This design was run with a modified .lib file in place of the original IHP SG13G2 PDK's. Gate delays, capacitances and power were changed (see the excerpt below), so these are not the results of the original IHP SG13G2. The PDK's .lef, .gds and wire RC files are unchanged.

==> config.mk <==
export PLATFORM = ihp-sg13g2
export DESIGN_NAME = reg_bank_nxw_flat
export DESIGN_NICKNAME = d
export VERILOG_FILES = /design/src/rtl/reg_bank_nxw_if.sv /design/src/rtl/reg_bank_nxw.sv /design/src/flat_wrapper.sv
export SDC_FILE = /design/constraint.sdc
export NUM_CORES = 1
export LEC_CHECK = 0
export ABC_AREA = 1
export BUFFER_PORTS_ARGS = -buffer_cell sg13g2_buf_2
export CORE_MARGIN = 20
export CORE_UTILIZATION = 25
export CTS_CLUSTER_DIAMETER = 30
export DETAILED_ROUTE_END_ITERATION = 7
export LIB_FILES = /design/modified/sg13g2_stdcell_typ_1p20V_25C.lib
export PLACE_DENSITY = 0.43
export SLEW_MARGIN = 0
export SYNTH_ARGS = -nofsm -noshare
export SYNTH_HDL_FRONTEND = slang
export SYNTH_SLANG_ARGS = --single-unit
==> constraint.sdc <==
create_clock -name clk -period 2.05 [get_ports clk]
set_clock_uncertainty 0.15 [all_clocks]
set_input_delay 0.3075 -clock clk [delete_from_list [all_inputs] [get_ports clk]]
set_output_delay 0.3075 -clock clk [all_outputs]
set_load 0.1 [all_outputs]
==> src/rtl/reg_bank_nxw_if.sv <==
// Bus bundle for reg_bank_nxw: gated write port, two read ports, status.
// The master drives requests; the slave (the bank) returns read data and status.
interface reg_bank_nxw_if #(
   parameter int WIDTH  = 8,
   parameter int ADDR_W = 3
);
   logic              enable;
   logic              clr;
   logic              we;
   logic [ADDR_W-1:0] waddr;
   logic [WIDTH-1:0]  wdata;
   logic [ADDR_W-1:0] raddr_a;
   logic [WIDTH-1:0]  rdata_a;
   logic              rvalid_a;
   logic [ADDR_W-1:0] raddr_b;
   logic [WIDTH-1:0]  rdata_b;
   logic              rvalid_b;
   logic [ADDR_W:0]   occupancy;
   logic              wr_err;

   modport master (
      output enable, clr, we, waddr, wdata, raddr_a, raddr_b,
      input  rdata_a, rvalid_a, rdata_b, rvalid_b, occupancy, wr_err
   );

   modport slave (
      input  enable, clr, we, waddr, wdata, raddr_a, raddr_b,
      output rdata_a, rvalid_a, rdata_b, rvalid_b, occupancy, wr_err
   );
endinterface

==> src/rtl/reg_bank_nxw.sv <==
// DEPTH x WIDTH register bank: gated synchronous write, two combinational
// write-through read ports, per-word valid bits and a registered occupancy count.
module reg_bank_nxw #(
   parameter int WIDTH  = 8,
   parameter int DEPTH  = 8,
   parameter int ADDR_W = 3
) (
   input logic          clk,
   input logic          rst,
   reg_bank_nxw_if.slave bus
);

   localparam logic [ADDR_W:0] DEPTH_W = (ADDR_W+1)'(DEPTH);
   localparam logic [ADDR_W:0] ONE_W   = (ADDR_W+1)'(1);

   logic [WIDTH-1:0]  mem [DEPTH];
   logic [DEPTH-1:0]  valid;
   logic [ADDR_W:0]   occ;
   logic              err;

   logic              waddr_ok;
   logic              wr_req;
   logic              wr_ok;
   logic              clr_now;

   assign waddr_ok = ({1'b0, bus.waddr} < DEPTH_W);
   assign clr_now  = bus.enable && bus.clr;
   assign wr_req   = bus.enable && !bus.clr && bus.we;
   assign wr_ok    = wr_req && waddr_ok;

   always_ff @(posedge clk or negedge rst) begin
      if (!rst) begin
         for (int i = 0; i < DEPTH; i++) mem[i] <= '0;
         valid <= '0;
         occ   <= '0;
         err   <= 1'b0;
      end else if (clr_now) begin
         for (int i = 0; i < DEPTH; i++) mem[i] <= '0;
         valid <= '0;
         occ   <= '0;
         err   <= 1'b0;
      end else if (wr_req) begin
         if (waddr_ok) begin
            mem[bus.waddr]   <= bus.wdata;
            valid[bus.waddr] <= 1'b1;
            // only a first write to a word grows the count, so it never exceeds DEPTH
            if (!valid[bus.waddr]) occ <= occ + ONE_W;
            err <= 1'b0;
         end else begin
            err <= 1'b1;
         end
      end
   end

   logic [ADDR_W-1:0] raddr [2];
   logic [WIDTH:0]    rd    [2];

   assign raddr[0] = bus.raddr_a;
   assign raddr[1] = bus.raddr_b;

   // {valid, data}; the pending write or clear is visible in the same cycle
   for (genvar p = 0; p < 2; p++) begin : g_rd
      always_comb begin
         rd[p] = '0;
         if (rst && ({1'b0, raddr[p]} < DEPTH_W) && !clr_now) begin
            if (wr_ok && (bus.waddr == raddr[p])) rd[p] = {1'b1, bus.wdata};
            else                                   rd[p] = {valid[raddr[p]], mem[raddr[p]]};
         end
      end
   end

   assign bus.rdata_a   = rd[0][WIDTH-1:0];
   assign bus.rvalid_a  = rd[0][WIDTH];
   assign bus.rdata_b   = rd[1][WIDTH-1:0];
   assign bus.rvalid_b  = rd[1][WIDTH];
   assign bus.occupancy = occ;
   assign bus.wr_err    = err;

endmodule

==> src/flat_wrapper.sv <==
// flat-port wrapper written by rule: the top's interface ports become plain ports
module reg_bank_nxw_flat 
#(
   parameter int WIDTH  = 8,
   parameter int DEPTH  = 8,
   parameter int ADDR_W = 3
)
  (clk, rst, bus_enable, bus_clr, bus_we, bus_waddr, bus_wdata, bus_raddr_a, bus_raddr_b, bus_rdata_a, bus_rvalid_a, bus_rdata_b, bus_rvalid_b, bus_occupancy, bus_wr_err);
  reg_bank_nxw_if #(.WIDTH(WIDTH), .ADDR_W(ADDR_W)) bus_i ();
  input logic clk;
  input logic rst;
  input wire logic [$bits(bus_i.enable)-1:0] bus_enable;
  input wire logic [$bits(bus_i.clr)-1:0] bus_clr;
  input wire logic [$bits(bus_i.we)-1:0] bus_we;
  input wire logic [$bits(bus_i.waddr)-1:0] bus_waddr;
  input wire logic [$bits(bus_i.wdata)-1:0] bus_wdata;
  input wire logic [$bits(bus_i.raddr_a)-1:0] bus_raddr_a;
  input wire logic [$bits(bus_i.raddr_b)-1:0] bus_raddr_b;
  output wire logic [$bits(bus_i.rdata_a)-1:0] bus_rdata_a;
  output wire logic [$bits(bus_i.rvalid_a)-1:0] bus_rvalid_a;
  output wire logic [$bits(bus_i.rdata_b)-1:0] bus_rdata_b;
  output wire logic [$bits(bus_i.rvalid_b)-1:0] bus_rvalid_b;
  output wire logic [$bits(bus_i.occupancy)-1:0] bus_occupancy;
  output wire logic [$bits(bus_i.wr_err)-1:0] bus_wr_err;
  assign bus_i.enable = bus_enable;
  assign bus_i.clr = bus_clr;
  assign bus_i.we = bus_we;
  assign bus_i.waddr = bus_waddr;
  assign bus_i.wdata = bus_wdata;
  assign bus_i.raddr_a = bus_raddr_a;
  assign bus_i.raddr_b = bus_raddr_b;
  assign bus_rdata_a = bus_i.rdata_a;
  assign bus_rvalid_a = bus_i.rvalid_a;
  assign bus_rdata_b = bus_i.rdata_b;
  assign bus_rvalid_b = bus_i.rvalid_b;
  assign bus_occupancy = bus_i.occupancy;
  assign bus_wr_err = bus_i.wr_err;
  reg_bank_nxw #(.WIDTH(WIDTH), .DEPTH(DEPTH), .ADDR_W(ADDR_W)) u_core (.clk(clk), .rst(rst), .bus(bus_i));
endmodule
==> ihp-sg13g2_excerpts/config.mk <==
# Some lines of ihp-sg13g2/config.mk
# The design's config.mk overrides what is set with ?=.
export DONT_USE_CELLS += \
sg13g2_lgcp_1 \
sg13g2_sighold \
sg13g2_slgcp_1 \
sg13g2_dfrbp_2
export IO_PLACER_V ?= Metal2
export IO_PLACER_H ?= Metal3
export MIN_ROUTING_LAYER    ?= Metal2
export MAX_ROUTING_LAYER    ?= Metal5
==> ihp-sg13g2_excerpts/tech.lef <==
# Some lines of ihp-sg13g2/lef/sg13g2_tech.lef
LAYER Metal2
  TYPE ROUTING ;
  DIRECTION VERTICAL ;
  PITCH 0.48 ;
  WIDTH 0.20 ;
END Metal2
LAYER Metal3
  TYPE ROUTING ;
  DIRECTION HORIZONTAL ;
  PITCH 0.42 ;
  WIDTH 0.20 ;
END Metal3
LAYER Metal4
  TYPE ROUTING ;
  DIRECTION VERTICAL ;
  PITCH 0.48 ;
  WIDTH 0.20 ;
END Metal4
LAYER Metal5
  TYPE ROUTING ;
  DIRECTION HORIZONTAL ;
  PITCH 0.42 ;
  WIDTH 0.20 ;
END Metal5
# Some lines of ihp-sg13g2/lef/sg13g2_stdcell.lef
SITE CoreSite
  CLASS CORE ;
  SIZE 0.48 BY 3.78 ;
END CoreSite
==> ihp-sg13g2_excerpts/setRC.tcl <==
# Some lines of ihp-sg13g2/setRC.tcl
# Resistance in kohm and capacitance in pF, per um of wire. Final timing uses extracted values instead.
set_layer_rc -layer Metal2 -resistance 2.53519E-03 -capacitance 1.69121E-04
set_layer_rc -layer Metal3 -resistance 1.54329E-03 -capacitance 1.82832E-04
set_layer_rc -layer Metal4 -resistance 6.31424E-04 -capacitance 1.66454E-04
set_layer_rc -layer Metal5 -resistance 6.84051E-04 -capacitance 8.57431E-05
set_wire_rc -signal -resistance 2.07259E-03 -capacitance 1.73072E-04
set_wire_rc -clock -resistance 2.48603E-03 -capacitance 1.44812E-04
==> ihp-sg13g2_excerpts/modified/cells.lib <==
/* modified .lib (not the original values) */
/* An excerpt, not the whole library; the values are the modified ones that the flow read. It holds,
   for a selection of cell families, the type with the most total area after synthesis of the first
   run. It also covers part of the worst setup path after layout of the first run. Delay tables are
   given for some arcs of that path, cut to the rows and columns near its slews and loads. Further
   tables are examples, with their first few index points only. Everything else is left out. */
/* /design/modified/sg13g2_stdcell_typ_1p20V_25C.lib (modified) */
library (sg13g2_stdcell_typ_1p20V_25C) {
  delay_model : table_lookup;
  capacitive_load_unit (1,pf);
  leakage_power_unit : "1pW";
  time_unit : "1ns";
  voltage_unit : "1V";
  nom_voltage : 1.2;
  power_lut_template (POWER_7x7ds1) {
    variable_1 : input_transition_time;
    variable_2 : total_output_net_capacitance;
  }
  lu_table_template (TIMING_DELAY_7x7ds1) {
    variable_1 : input_net_transition;
    variable_2 : total_output_net_capacitance;
  }
  power_lut_template (passive_POWER_7x1ds1) {
    variable_1 : input_transition_time;
  }
  cell (sg13g2_a21oi_1) {
    area : 9.072;
    cell_leakage_power : 74.41;
    pin (Y) {
      direction : "output";
      function : "!((A1*A2)+B1)";
      timing () {
        related_pin : "A1";
        timing_sense : negative_unate;
        timing_type : combinational;
        cell_rise (TIMING_DELAY_7x7ds1) {
          index_1 ("0.0186, 0.0966");
          index_2 ("0.001, 0.0234");
          values ( \
            "0.0290843, 0.110796", \
            "0.0450416, 0.13092" \
          );
        }
      }
      internal_power () {
        related_pin : "B1";
        rise_power (POWER_7x7ds1) {
          index_1 ("0.0186, 0.0966");
          index_2 ("0.001, 0.0234");
          values ( \
            "0.00251345, 0.00301494", \
            "0.00244683, 0.00273601" \
          );
        }
      }
    }
    pin (A1) {
      direction : "input";
      capacitance : 0.00355643;
    }
    pin (A2) {
      direction : "input";
      capacitance : 0.0035984;
    }
    pin (B1) {
      direction : "input";
      capacitance : 0.00339638;
    }
  }
  cell (sg13g2_buf_1) {
    area : 7.2576;
    pin (X) {
      direction : "output";
      function : "A";
      timing () {
        related_pin : "A";
        timing_sense : positive_unate;
        timing_type : combinational;
        cell_rise (TIMING_DELAY_7x7ds1) {
          index_1 ("0.0186, 0.0966");
          index_2 ("0.0234, 0.039, 0.0648");
          values ( \
            "0.0680358, 0.0937457, 0.136183", \
            "0.0880445, 0.113796, 0.156167" \
          );
        }
      }
    }
    pin (A) {
      direction : "input";
      capacitance : 0.00190125;
    }
  }
  cell (sg13g2_buf_2) {
    area : 9.072;
    cell_leakage_power : 123.451;
    pin (X) {
      direction : "output";
      function : "A";
      timing () {
        related_pin : "A";
        timing_sense : positive_unate;
        timing_type : combinational;
        cell_rise (TIMING_DELAY_7x7ds1) {
          index_1 ("0.0186, 0.0966, 0.174");
          index_2 ("0.001, 0.0468, 0.078, 0.1296");
          values ( \
            "0.0330803, 0.0744592, 0.100281, 0.142732", \
            "0.05517, 0.0971866, 0.12298, 0.165401", \
            "0.0694625, 0.112353, 0.138186, 0.18066" \
          );
        }
      }
    }
    pin (A) {
      direction : "input";
      capacitance : 0.00220018;
    }
  }
  cell (sg13g2_dfrbpq_1) {
    area : 48.9888;
    cell_leakage_power : 331.835;
    pin (Q) {
      direction : "output";
      function : "IQ";
      timing () {
        related_pin : "CLK";
        timing_sense : non_unate;
        timing_type : rising_edge;
        cell_rise (TIMING_DELAY_7x7ds1) {
          index_1 ("0.0186, 0.0966, 0.174");
          index_2 ("0.001, 0.0234");
          values ( \
            "0.103166, 0.146227", \
            "0.127963, 0.171403", \
            "0.144904, 0.188265" \
          );
        }
      }
    }
    pin (CLK) {
      direction : "input";
      capacitance : 0.00238192;
      internal_power () {
        rise_power (passive_POWER_7x1ds1) {
          index_1 ("0.0186, 0.0966");
          values ( \
            "0.0134771, 0.0130058" \
          );
        }
      }
    }
    pin (D) {
      direction : "input";
      capacitance : 0.00122087;
    }
    pin (RESET_B) {
      direction : "input";
      capacitance : 0.00437453;
    }
    ff (IQ,IQN) {
      clear : "RESET_B'";
      clocked_on : "CLK";
      next_state : "D";
    }
  }
  cell (sg13g2_inv_1) {
    area : 5.4432;
    cell_leakage_power : 80.6441;
    pin (Y) {
      direction : "output";
      function : "!(A)";
      internal_power () {
        related_pin : "A";
        rise_power (POWER_7x7ds1) {
          index_1 ("0.0186, 0.0966, 0.174");
          index_2 ("0.001, 0.0234, 0.039");
          values ( \
            "0.00179168, 0.00230399, 0.00229694", \
            "0.00179115, 0.0020188, 0.00210926", \
            "0.00200765, 0.00195308, 0.00200772" \
          );
        }
      }
    }
    pin (A) {
      direction : "input";
      capacitance : 0.00295347;
    }
  }
  cell (sg13g2_inv_8) {
    area : 18.144;
    pin (Y) {
      direction : "output";
      function : "!(A)";
      timing () {
        related_pin : "A";
        timing_sense : negative_unate;
        timing_type : combinational;
        cell_rise (TIMING_DELAY_7x7ds1) {
          index_1 ("0.0966, 0.174, 0.3294, 0.6408");
          index_2 ("0.001, 0.1872");
          values ( \
            "0.0261432, 0.110503", \
            "0.0318449, 0.139777", \
            "0.0383925, 0.184798", \
            "0.0455144, 0.250064" \
          );
        }
      }
    }
    pin (A) {
      direction : "input";
      capacitance : 0.0231242;
    }
  }
  cell (sg13g2_nand2_2) {
    area : 10.8864;
    cell_leakage_power : 183.078;
    pin (Y) {
      direction : "output";
      function : "!(A*B)";
      timing () {
        related_pin : "A";
        timing_sense : negative_unate;
        timing_type : combinational;
        cell_fall (TIMING_DELAY_7x7ds1) {
          index_1 ("0.0186, 0.0966");
          index_2 ("0.001, 0.0468, 0.078");
          values ( \
            "0.029147, 0.134911, 0.204734", \
            "0.0510974, 0.178379, 0.249051" \
          );
        }
      }
    }
    pin (A) {
      direction : "input";
      capacitance : 0.00570345;
    }
    pin (B) {
      direction : "input";
      capacitance : 0.00582739;
    }
  }
  cell (sg13g2_nor2_1) {
    area : 7.2576;
    cell_leakage_power : 59.7049;
    pin (Y) {
      direction : "output";
      function : "!(A+B)";
    }
    pin (A) {
      direction : "input";
      capacitance : 0.00374004;
    }
    pin (B) {
      direction : "input";
      capacitance : 0.00359044;
    }
  }
  cell (sg13g2_nor3_1) {
    area : 9.072;
    pin (Y) {
      direction : "output";
      function : "!(A+B+C)";
      timing () {
        related_pin : "C";
        timing_sense : negative_unate;
        timing_type : combinational;
        cell_fall (TIMING_DELAY_7x7ds1) {
          index_1 ("0.0186, 0.0966, 0.174, 0.3294");
          index_2 ("0.001, 0.0234");
          values ( \
            "0.0138412, 0.0425181", \
            "0.0275056, 0.0692769", \
            "0.03469, 0.0891965", \
            "0.043615, 0.118842" \
          );
        }
      }
    }
    pin (A) {
      direction : "input";
      capacitance : 0.00370351;
    }
    pin (B) {
      direction : "input";
      capacitance : 0.00371738;
    }
    pin (C) {
      direction : "input";
      capacitance : 0.00356547;
    }
  }
  cell (sg13g2_o21ai_1) {
    area : 9.072;
    cell_leakage_power : 116.509;
    pin (Y) {
      direction : "output";
      function : "!((A1+A2)*B1)";
      timing () {
        related_pin : "A1";
        timing_sense : negative_unate;
        timing_type : combinational;
        cell_rise (TIMING_DELAY_7x7ds1) {
          index_1 ("0.0186, 0.0966");
          index_2 ("0.001, 0.0234, 0.039");
          values ( \
            "0.0507995, 0.169957, 0.251548", \
            "0.0724647, 0.194584, 0.276391" \
          );
        }
      }
    }
    pin (A1) {
      direction : "input";
      capacitance : 0.00343898;
    }
    pin (A2) {
      direction : "input";
      capacitance : 0.00340741;
    }
    pin (B1) {
      direction : "input";
      capacitance : 0.00327382;
    }
  }
  cell (sg13g2_tielo) {
    area : 7.2576;
    cell_leakage_power : 62.4758;
    pin (L_LO) {
      direction : "output";
      function : "0";
    }
  }
  cell (sg13g2_xor2_1) {
    area : 14.5152;
    cell_leakage_power : 216.236;
    pin (X) {
      direction : "output";
      function : "(A^B)";
      timing () {
        related_pin : "A";
        timing_sense : non_unate;
        timing_type : combinational;
        cell_rise (TIMING_DELAY_7x7ds1) {
          index_1 ("0.0186, 0.0966, 0.174");
          index_2 ("0.001, 0.0234");
          values ( \
            "0.0452192, 0.146814", \
            "0.0672515, 0.172301", \
            "0.0807345, 0.193755" \
          );
        }
      }
    }
    pin (A) {
      direction : "input";
      capacitance : 0.00551546;
    }
    pin (B) {
      direction : "input";
      capacitance : 0.00493019;
    }
  }
}
(results with the modified .lib)
---- The excerpt's cells in the synthesized netlist of the first run ----
instances and area
  library cell                   count  area (µm²)
  dfrbpq_1                       76     3723.1
  inv_1                          179    974.3
  a21oi_1                        85     771.1
  nor2_1                         105    762.0
  nor3_1                         32     290.3
  buf_2                          18     163.3
  buf_1                          20     145.2
  nand2_2                        12     130.6
  xor2_1                         4      58.1
  inv_8                          3      54.4
  o21ai_1                        4      36.3
  tielo                          1      7.3
  types not in the excerpt (16)  174    2134.9
  all cells                      713    9250.9

---- Cell delays on the worst setup path of the routed design of the first run ----
With extracted wires. A load is pins plus wire; the timer also models wire resistance, so a delay can differ from the table's value at that load.
launch
  path type ............................... input-to-output
  arrival at the input port ............... 0.3075 ns
arcs
  library cell  timing arc  edge in and out  input wire delay (ns)  slew at the input (ns)  load capacitance (pF)  cell delay (ns)
  buf_2         A to X      rise to rise     0.0000                 0.0001                  0.0135                 0.0390
  nand2_2       A to Y      rise to fall     0.0001                 0.0220                  0.0380                 0.1158
  nor2_2        B to Y      fall to rise     0.0003                 0.1266                  0.0088                 0.0502
  nand3_1       B to Y      rise to fall     0.0001                 0.0403                  0.0284                 0.2388
  inv_8         A to Y      fall to rise     0.0006                 0.2604                  0.0121                 0.0432
  buf_1         A to X      rise to rise     0.0001                 0.0406                  0.0489                 0.1144
  nor3_1        C to Y      rise to fall     0.0010                 0.1199                  0.0064                 0.0406
  nor3_1        C to Y      fall to rise     0.0001                 0.0365                  0.0075                 0.0691
  buf_2         A to X      rise to rise     0.0001                 0.0752                  0.1034                 0.1363
at the end point
  data arrival time ....................... 1.1591 ns
  data required time ...................... 1.5925 ns
  slack ................................... 0.4334 ns

(results with the modified .lib)
==> impl_metrics.json, run 1 <==
{
  "timing.fmax_ghz": 0.619,
  "grt_pass1_wl_um": 36200,
  "drive_gt1_share_pct": 16.4,
  "cellLeakagePower_uw": 1.73,
  "root_buffer": "buf_8",
  "yosysWarnings": 1,
  "synth_fp_nets": 735,
  "dr_total_vias": 4906,
  "max_stage_delay_ps": 240,
  "die-area_mm2": 0.0540,
  "finalHoldViolCount": 0,
  "setup_viol": 0,
  "rsz0062_at_grt": "no",
  "clock_latency_ps": 150,
  "final_cells": 798,
  "drt_iter0_drc": 140,
  "arrival_ps": 1160,
  "nNetsFinal": 818,
  "crit_slowest_cell": "nand3_1",
  "drc": 0,
  "max_cap_violations": 0,
  "peakVddDrop_mv": 13.1,
  "vias_per_cell": 6.15,
  "portBuffers": 43,
  "synth_top_area_cell": "dfrbpq_1",
  "antenna_cells": 0,
  "wirelength_metal2_um": 12600,
  "nWellTaps": 0,
  "synthDistinctLibCells": 28,
  "rows": 50,
  "worstPathMaxFanout": 7,
  "grt_pass1_vias": 5059,
  "cts_tree": "built",
  "wl_metal3_um": 10500,
  "postCtsHoldBufs": 0,
  "antenna_found_initial": 0,
  "start_util_pct": 25.5,
  "endpoint_kind": "primary output",
  "tns_ps": 0,
  "numCtsBuffers": 17,
  "wl_metal4_um": 710,
  "synth_cells": 713,
  "relSlewSlack_pct": 85.4,
  "numPlacedInstances": 777,
  "fin_crit_ps": 1620,
  "clock_path_buffers": 2,
  "first_pass_iters": 4,
  "worstMarginPinSlew_ps": 366,
  "yosys-top-cells-area": "dfrbpq_1 (40%), inv_1 (11%), a21oi_1 (8.3%)",
  "cts_htree_levels": 4,
  "hp-class": "register to register",
  "place_congestion": 0.497,
  "dp_hpwl_um": 18800,
  "postCtsResizedCells": 0,
  "cts_sinks": 76,
  "final_area_mm2": 0.0104,
  "cts_setup_buffers": 0,
  "die_w_um": 232,
  "critPathKind": "input pin to primary output",
  "track_usage_pct": 5.94,
  "synth_top_area_share_pct": 40.2,
  "ios": 45,
  "ys_ff_latch": 76,
  "startpoint_type": "input pin",
  "drv_fanout": 1,
  "netlist_area_mm2": 0.00925,
  "violations": "fanout limit",
  "place_area_mm2": 0.00965,
  "grt_max_degree": 17,
  "core_mm2": 0.0363,
  "preCtsSetupSlack_ps": 419,
  "timing.final.crit_share_pct": 78.9,
  "syn2layout_area_growth_pct": 12.8,
  "wl_um": 23900,
  "final_antenna_net_count": 0,
  "outcome": "finished, violations left",
  "finalPower_uw": 4920,
  "clk_pin_slew_ps": 10,
  "setup_slack_ps": 433,
  "synth.avg_cell_area_um2": 13.0,
  "crit_required_ps": 1590,
  "slew_violations": 0,
  "powerDensity_mw_per_mm2": 472,
  "die_h_um": 232,
  "crit_chain": "buf_2 -> nand2_2 -> nor2_2 -> nand3_1 -> inv_8 -> buf_1 -> nor3_1 -> nor3_1 -> buf_2",
  "wl_per_cell_um": 29.9,
  "overflow": 0,
  "seq_area_frac_synth_pct": 40.2
}
## kinds of logic after synthesis
logic type	synth area share, %
AOI/OAI and AO/OA	21.6
DFF	40.2
buffers and inverters	18.2
and+or+nand+nor	18.7
other	0.0785
xor gates and xnor gates	1.10
## through the flow
step                hold slack (ps)  util (%)
floorplan                      36.3         -
global placement               41.7      26.6
detailed placement             45.1      26.6
CTS                            47.2      28.8
global route                   57.3      28.8
finish                         40.6      28.8
## sequential cells by signal, indices dropped and copies added, names as in the netlist
name / flops
u_core.bus.occupancy: 4
u_core.mem: 64
u_core.valid: 8
## final cells by class
cell class	instances	area, um^2
Timing Repair Buffer	109	871
Fill cell	2547	25800
Clock buffer	21	786
Tie cell	1	7.26
Inverter	202	1210
Multi-Input combinational cell	389	3840
Sequential cell	76	3720
## synthesized netlist by cell type, drive strengths merged
cell,number
a221oi,32
inv,202
nor2,117
xor2,4
nor4,2
nand3b,1
buf,45
nor3,45
a22oi,66
tielo,1
xnor2,3
nand2,13
nand3,2
a21oi,86
nor2b,14
o21ai,4
dfrbpq,76
## routing by layer
metal	vias up	share of wire, %	GRT usage, %
Metal5	-	0	0
Metal2	2298	53	14.8
Metal1	2521	-	-
Metal4	0	3.0	0.113
Metal3	87	44	9.44
## report_power, final
part / switching, uW / internal (uW)
logic: 454 / 164
registers: 38.5 / 2590
clock network: 456 / 1220
## path summary, 6_finish.rpt
path	depth (start not counted)	slack [ps]	endpoint	startpoint
max in group asynchronous	5	1030	u_core.bus.occupancy[2]	rst
worst min-delay path	2	40	u_core.bus.occupancy[0]	u_core.bus.occupancy[0]
worst min register to register	2	40	u_core.bus.occupancy[0]	u_core.bus.occupancy[0]
min in group asynchronous	1	160	u_core.mem[55]	rst
worst max-delay path	9	430	bus_rdata_a[3]	bus_enable
worst max register to register	9	1210	u_core.bus.occupancy[1]	u_core.valid[0]
## critical path, delay by kind of cell
family | cells | cell delay [ps]
buf+inv | 4 | 330
simple gates | 5 | 520
## layout by cell type, fill, tap and decap left out, types with 2 or more instances in the layout
cell type	synthesis	final
a221oi_1	32	32
xnor2_1	3	3
nor3_2	13	13
buf_1	20	65
inv_1	179	179
nand3_1	2	2
o21ai_1	4	4
nor3_1	32	32
nor2_2	12	12
inv_2	9	9
nor2_1	105	105
nor2b_2	5	5
inv_8	3	3
buf_2	18	48
buf_16	2	16
inv_4	11	11
nor4_1	2	2
nor2b_1	9	9
a22oi_1	66	66
nand2_2	12	12
dfrbpq_1	76	76
xor2_1	4	4
a21oi_1	85	85
Note: power is estimated with default switching activity, not from simulation.
==> run 2: changes to the inputs <==
--- a/config.mk
+++ b/config.mk
@@ -5,14 +5,14 @@
 export SDC_FILE = /design/constraint.sdc
 export NUM_CORES = 1
 export LEC_CHECK = 0
-export ABC_AREA = 1
+export ABC_AREA = 0
 export BUFFER_PORTS_ARGS = -buffer_cell sg13g2_buf_2
 export CORE_MARGIN = 20
 export CORE_UTILIZATION = 25
 export CTS_CLUSTER_DIAMETER = 30
 export DETAILED_ROUTE_END_ITERATION = 7
 export LIB_FILES = /design/modified/sg13g2_stdcell_typ_1p20V_25C.lib
-export PLACE_DENSITY = 0.43
+export PLACE_DENSITY = 0.44
 export SLEW_MARGIN = 0
 export SYNTH_ARGS = -nofsm -noshare
 export SYNTH_HDL_FRONTEND = slang
==> constraint.sdc (replaced) <==
create_clock -name clk -period 1.48 [get_ports clk]
set_clock_uncertainty 0.15 [all_clocks]
set_input_delay 0.222 -clock clk [delete_from_list [all_inputs] [get_ports clk]]
set_output_delay 0.222 -clock clk [all_outputs]
set_load 0.1 [all_outputs]
(results with the modified .lib)
==> impl_metrics.json, run 2 <==
{
  "outcome": "finished, violations left",
  "violations": "fanout limit",
  "final_cell_mix": "nand2_1 (132), dfrbpq_1 (76), a21oi_1 (74)",
  "ys_ff_latch": 76,
  "place_congestion": 0.489,
  "synthTopCellsByCount": "nand2_1 (132), dfrbpq_1 (76), a21oi_1 (74)",
  "endpoint_kind": "primary output",
  "cellLeakagePower_uw": 1.61,
  "finalHoldViolCount": 0,
  "netlist_area_mm2": 0.00872,
  "grt_pass1_vias": 4248,
  "synth.most_common_cell": "nand2_1",
  "dp_hpwl_um": 17100,
  "die_h_um": 227,
  "synth_ff_type": "dfrbpq_1",
  "hp-class": "register to register",
  "cts_sinks": 76,
  "portBuffers": 43,
  "regMostFlops": "u_core.mem",
  "ios": 45,
  "slew_violations": 0,
  "postCtsHoldBufs": 0,
  "setup_viol": 0,
  "antenna_cells": 0,
  "track_usage_pct": 5.87,
  "nWellTaps": 0,
  "rsz0062_at_grt": "no",
  "grt_pass1_wl_um": 32900,
  "dr_total_vias": 4034,
  "worstMarginPinSlew_ps": 268,
  "powerDensity_mw_per_mm2": 662,
  "rows": 48,
  "startpoint_type": "input pin",
  "timing.final.crit_share_pct": 90.6,
  "final_util_pct": 29.4,
  "drt_iter0_drc": 138,
  "relSlewSlack_pct": 89.3,
  "yosysWarnings": 1,
  "seq_area_frac_synth_pct": 42.7,
  "worstPathMaxFanout": 7,
  "synth_fp_nets": 528,
  "die_w_um": 227,
  "cts_tree": "built",
  "yosys-top-cells-area": "dfrbpq_1 (43%), mux4_1 (16%), nand2_1 (11%)",
  "crit_required_ps": 1110,
  "postCtsResizedCells": 0,
  "drive_gt1_share_pct": 14.2,
  "first_pass_iters": 6,
  "synthDistinctLibCells": 30,
  "final_antenna_net_count": 0,
  "critPathKind": "input pin to primary output",
  "timing.fmax_ghz": 0.746,
  "die-area_mm2": 0.0514,
  "cts_htree_levels": 4,
  "synth_cells": 506,
  "vias_per_cell": 6.81,
  "synth_top_area_cell": "dfrbpq_1",
  "root_buffer": "buf_8",
  "peakVddDrop_mv": 8.72,
  "clock_path_buffers": 2,
  "antenna_found_initial": 0,
  "core_mm2": 0.0338,
  "drv_fanout": 1,
  "finalPower_uw": 6580,
  "wl_um": 22300,
  "syn2layout_area_growth_pct": 14.1,
  "clk_pin_slew_ps": 10,
  "synth_top_area_share_pct": 42.7,
  "numCtsBuffers": 17,
  "synth.avg_cell_area_um2": 17.2,
  "overflow": 0,
  "wl_per_cell_um": 37.7,
  "tns_ps": 0,
  "largest_reg_flops": 64,
  "arrival_ps": 970,
  "nNetsFinal": 612,
  "max_cap_violations": 0,
  "clock_latency_ps": 150,
  "drc": 0,
  "cts_setup_buffers": 0,
  "fin_crit_ps": 1340,
  "start_util_pct": 25.8,
  "grt_max_degree": 17,
  "layout_commonest_cell": "nand2_1",
  "rrSetupSlack_ps": 540
}
[run 2: cell count changes after synthesis, moves of 11 or more]
cell / delta
a21oi_1: -11
a221oi_1: -31
a22oi_1: -66
inv_1: -170
inv_4: -11
mux2_1: +20
mux4_1: +37
nand2_1: +131
nand2_2: -12
nor2_1: -69
nor3_1: -16
nor3_2: -11
[run 2: layout make-up]
| type | count | area, um^2 |
|---|---|---|
| clock buffers | 21 | 786 |
| repair buffers | 113 | 909 |
| multi-input cells | 372 | 4470 |
| inverters | 9 | 49.0 |
| fillers | 2276 | 23800 |
| flip-flops and latches | 76 | 3720 |
| tie cells | 1 | 7.26 |
[run 2: logic make-up (layout without fill, tap and decap cells)]
kind of cell	count (synthesis)	after routing	share of synthesized area, %
simple gates	231	231	21.6
compound gates	78	78	8.22
flops	76	76	42.7
mux	57	57	20.3
buf+inv	57	143	6.10
xor+xnor	6	6	0.999
other cells	1	1	0.0832
[run 2: worst paths after layout]
path                            cells after the start       startpoint                 endpoint
worst max-delay path                                8       bus_enable           bus_rdata_a[5]
worst min-delay path                                2  u_core.valid[1]          u_core.valid[1]
worst max register to register                      4  u_core.valid[6]  u_core.bus.occupancy[3]
worst min register to register                      2  u_core.valid[1]          u_core.valid[1]
max in group asynchronous                           5              rst           u_core.mem[28]
min in group asynchronous                           1              rst            u_core.mem[0]
[run 2: layer usage]
metal | part of all wire, % | vias to the layer above | GRT usage [%] | routed length (um)
Metal1 | - | 2006 | - | -
Metal2 | 49 | 1941 | 13.4 | 11000
Metal3 | 48 | 87 | 10.2 | 10700
Metal4 | 3.0 | 0 | 0.171 | 664
Metal5 | 0 | - | 0 | 0
[run 2: critical path, cell delays in order]
cell      delay, ps
buf_2            50
nand3b_1        110
buf_1            80
or4_1           240
buf_2            90
nor2_1           40
nor3_1           20
buf_2           110
[run 2: per-stage QoR]
stage	instances	hold slack [ps]	area, um^2	worst slack (ps)
2_1_floorplan	506	37.1	8730	-48.5
3_3_place_gp	571	50.3	9160	161
3_5_place_dp	571	49.1	9160	146
4_1_cts	592	52.2	9940	143
5_1_grt	592	52.4	9940	90.7
6_report	592	50.4	9940	139
[run 2: power by group]
part           internal, uW  switching, uW  total, uW
logic                   313            347        660
clock network          1690            644       2330
registers              3550           44.8       3590
==> run 3: changes to the inputs <==
--- a/config.mk
+++ b/config.mk
@@ -12,7 +12,6 @@
 export CTS_CLUSTER_DIAMETER = 30
 export DETAILED_ROUTE_END_ITERATION = 7
 export LIB_FILES = /design/modified/sg13g2_stdcell_typ_1p20V_25C.lib
-export PLACE_DENSITY = 0.44
 export SLEW_MARGIN = 0
 export SYNTH_ARGS = -nofsm -noshare
 export SYNTH_HDL_FRONTEND = slang
(results with the modified .lib)
==> impl_metrics.json, run 3 (synthesis results as in run 2) <==
{
  "final_util_pct": 29.5,
  "cts_sinks": 76,
  "rsz0062_at_grt": "no",
  "cts_htree_levels": 4,
  "drv_fanout": 1,
  "setup_viol": 0,
  "syn2layout_area_growth_pct": 14.5,
  "crit_slowest_cell": "buf_2",
  "arrival_ps": 1050,
  "die_h_um": 227,
  "wl_um": 22000,
  "critPathLaunch": "bus_enable",
  "worstPathMaxFanout": 7,
  "dp_hpwl_um": 16600,
  "antenna_cells": 0,
  "max_stage_delay_ps": 150,
  "wl_metal4_um": 1140,
  "cts_setup_buffers": 0,
  "root_buffer": "buf_8",
  "place_congestion": 0.483,
  "critPathKind": "input pin to primary output",
  "first_pass_iters": 4,
  "peakVddDrop_mv": 12.1,
  "timing.final.crit_share_pct": 96.3,
  "outcome": "finished, violations left",
  "die_w_um": 227,
  "wirelength_metal2_um": 10600,
  "postCtsHoldBufs": 0,
  "final_area_mm2": 0.00998,
  "timing.fmax_ghz": 0.702,
  "place_area_mm2": 0.00919,
  "portBuffers": 43,
  "layout_commonest_cell": "nand2_1",
  "startpoint_type": "input pin",
  "cts_tree": "built",
  "rows": 48,
  "vias_per_cell": 6.90,
  "wl_per_cell_um": 36.9,
  "regMostFlops": "u_core.mem",
  "clock_path_buffers": 2,
  "final_cell_mix": "nand2_1 (132), dfrbpq_1 (76), a21oi_1 (74)",
  "hp-class": "input pin to asynchronous set/reset pin",
  "grt_max_degree": 17,
  "grt_pass1_wl_um": 32300,
  "antenna_found_initial": 0,
  "endpoint_kind": "primary output",
  "nWellTaps": 0,
  "worstMarginPinSlew_ps": 277,
  "ios": 45,
  "powerDensity_mw_per_mm2": 660,
  "reg2reg_from": "u_core.valid[6]",
  "drive_gt1_share_pct": 13.9,
  "start_util_pct": 25.8,
  "nNetsFinal": 617,
  "die-area_mm2": 0.0514,
  "clk_pin_slew_ps": 10,
  "postCtsResizedCells": 0,
  "track_usage_pct": 5.74,
  "finalPower_uw": 6580,
  "cpMostUsedCell": "buf_2",
  "rr_worst_depth": 4,
  "overflow": 0,
  "core_mm2": 0.0338,
  "relSlewSlack_pct": 88.9,
  "cellLeakagePower_uw": 1.61,
  "violations": "fanout limit",
  "drc": 0,
  "numPlacedInstances": 576,
  "fill_cells": 2244,
  "drt_iter0_drc": 225,
  "max_cap_violations": 0,
  "r2r_end": "u_core.bus.occupancy[1]",
  "grt_pass1_vias": 4189,
  "fin_crit_ps": 1430,
  "final_cells": 597,
  "final_antenna_net_count": 0,
  "numCtsBuffers": 17,
  "slew_violations": 0,
  "clock_latency_ps": 150,
  "crit_chain": "buf_2 -> nand3b_1 -> buf_1 -> nor4_2 -> buf_2 -> nor2_1 -> nor3_1 -> buf_2",
  "endpoint": "bus_rdata_b[3]",
  "wl_metal3_um": 10300,
  "dr_total_vias": 4119,
  "crit_required_ps": 1110,
  "finalHoldViolCount": 0,
  "largest_reg_flops": 64,
  "rrSetupSlack_ps": 600
}
==> run 3: cell types whose count changed in the layout (fill, tap and decap cells not counted), sizes merged <==
cell  before  now
buf      134  139
==> run 3: stage by stage <==
step	setup TNS [ps]	setup WS (ps)	hold slack (ps)
floorplan	-667	-48.5	37.1
global placement	0	38.6	51.6
detailed placement	0	58.3	54.6
CTS	0	50.4	51.2
global route	0	13.5	42.7
finish	0	54.6	57.5
==> run 3: final cells by class <==
| type | count | area [um^2] | area share (%) |
|---|---|---|---|
| multi-input cells | 372 | 4470 | 44.8 |
| tie cells | 1 | 7.26 | 0.0727 |
| clock buffers | 21 | 786 | 7.87 |
| repair buffers | 118 | 943 | 9.45 |
| flip-flops and latches | 76 | 3720 | 37.3 |
| inverters | 9 | 49.0 | 0.491 |
==> run 3: worst min-delay path by stage <==
stage                          startpoint                       to  slack (ps)
after floorplan           u_core.valid[0]          u_core.valid[0]          40
after global routing         bus_wdata[7]           u_core.mem[15]          40
after CTS                             rst  u_core.bus.occupancy[0]          50
final                                 rst  u_core.bus.occupancy[1]          60
after detailed placement   u_core.mem[40]           u_core.mem[40]          50
after global placement     u_core.mem[40]           u_core.mem[40]          50
==> run 3: report_power, final <==
group	internal (uW)	switching (uW)
logic	313	345
clock network	1690	642
registers	3550	47.4
==> run 3: critical path, delay by kind of cell <==
family                 cells  cell delay [ps]
and+or+nand+nor            4              440
buffers and inverters      4              390
==> run 3: metal layers <==
layer / vias to the layer above / part of all wire, % / track usage (%)
Metal2: 1969 / 48 / 13.8
Metal3: 133 / 47 / 9.47
Metal4: 0 / 5.2 / 0.128
Metal1: 2017 / - / -
Metal5: - / 0 / 0
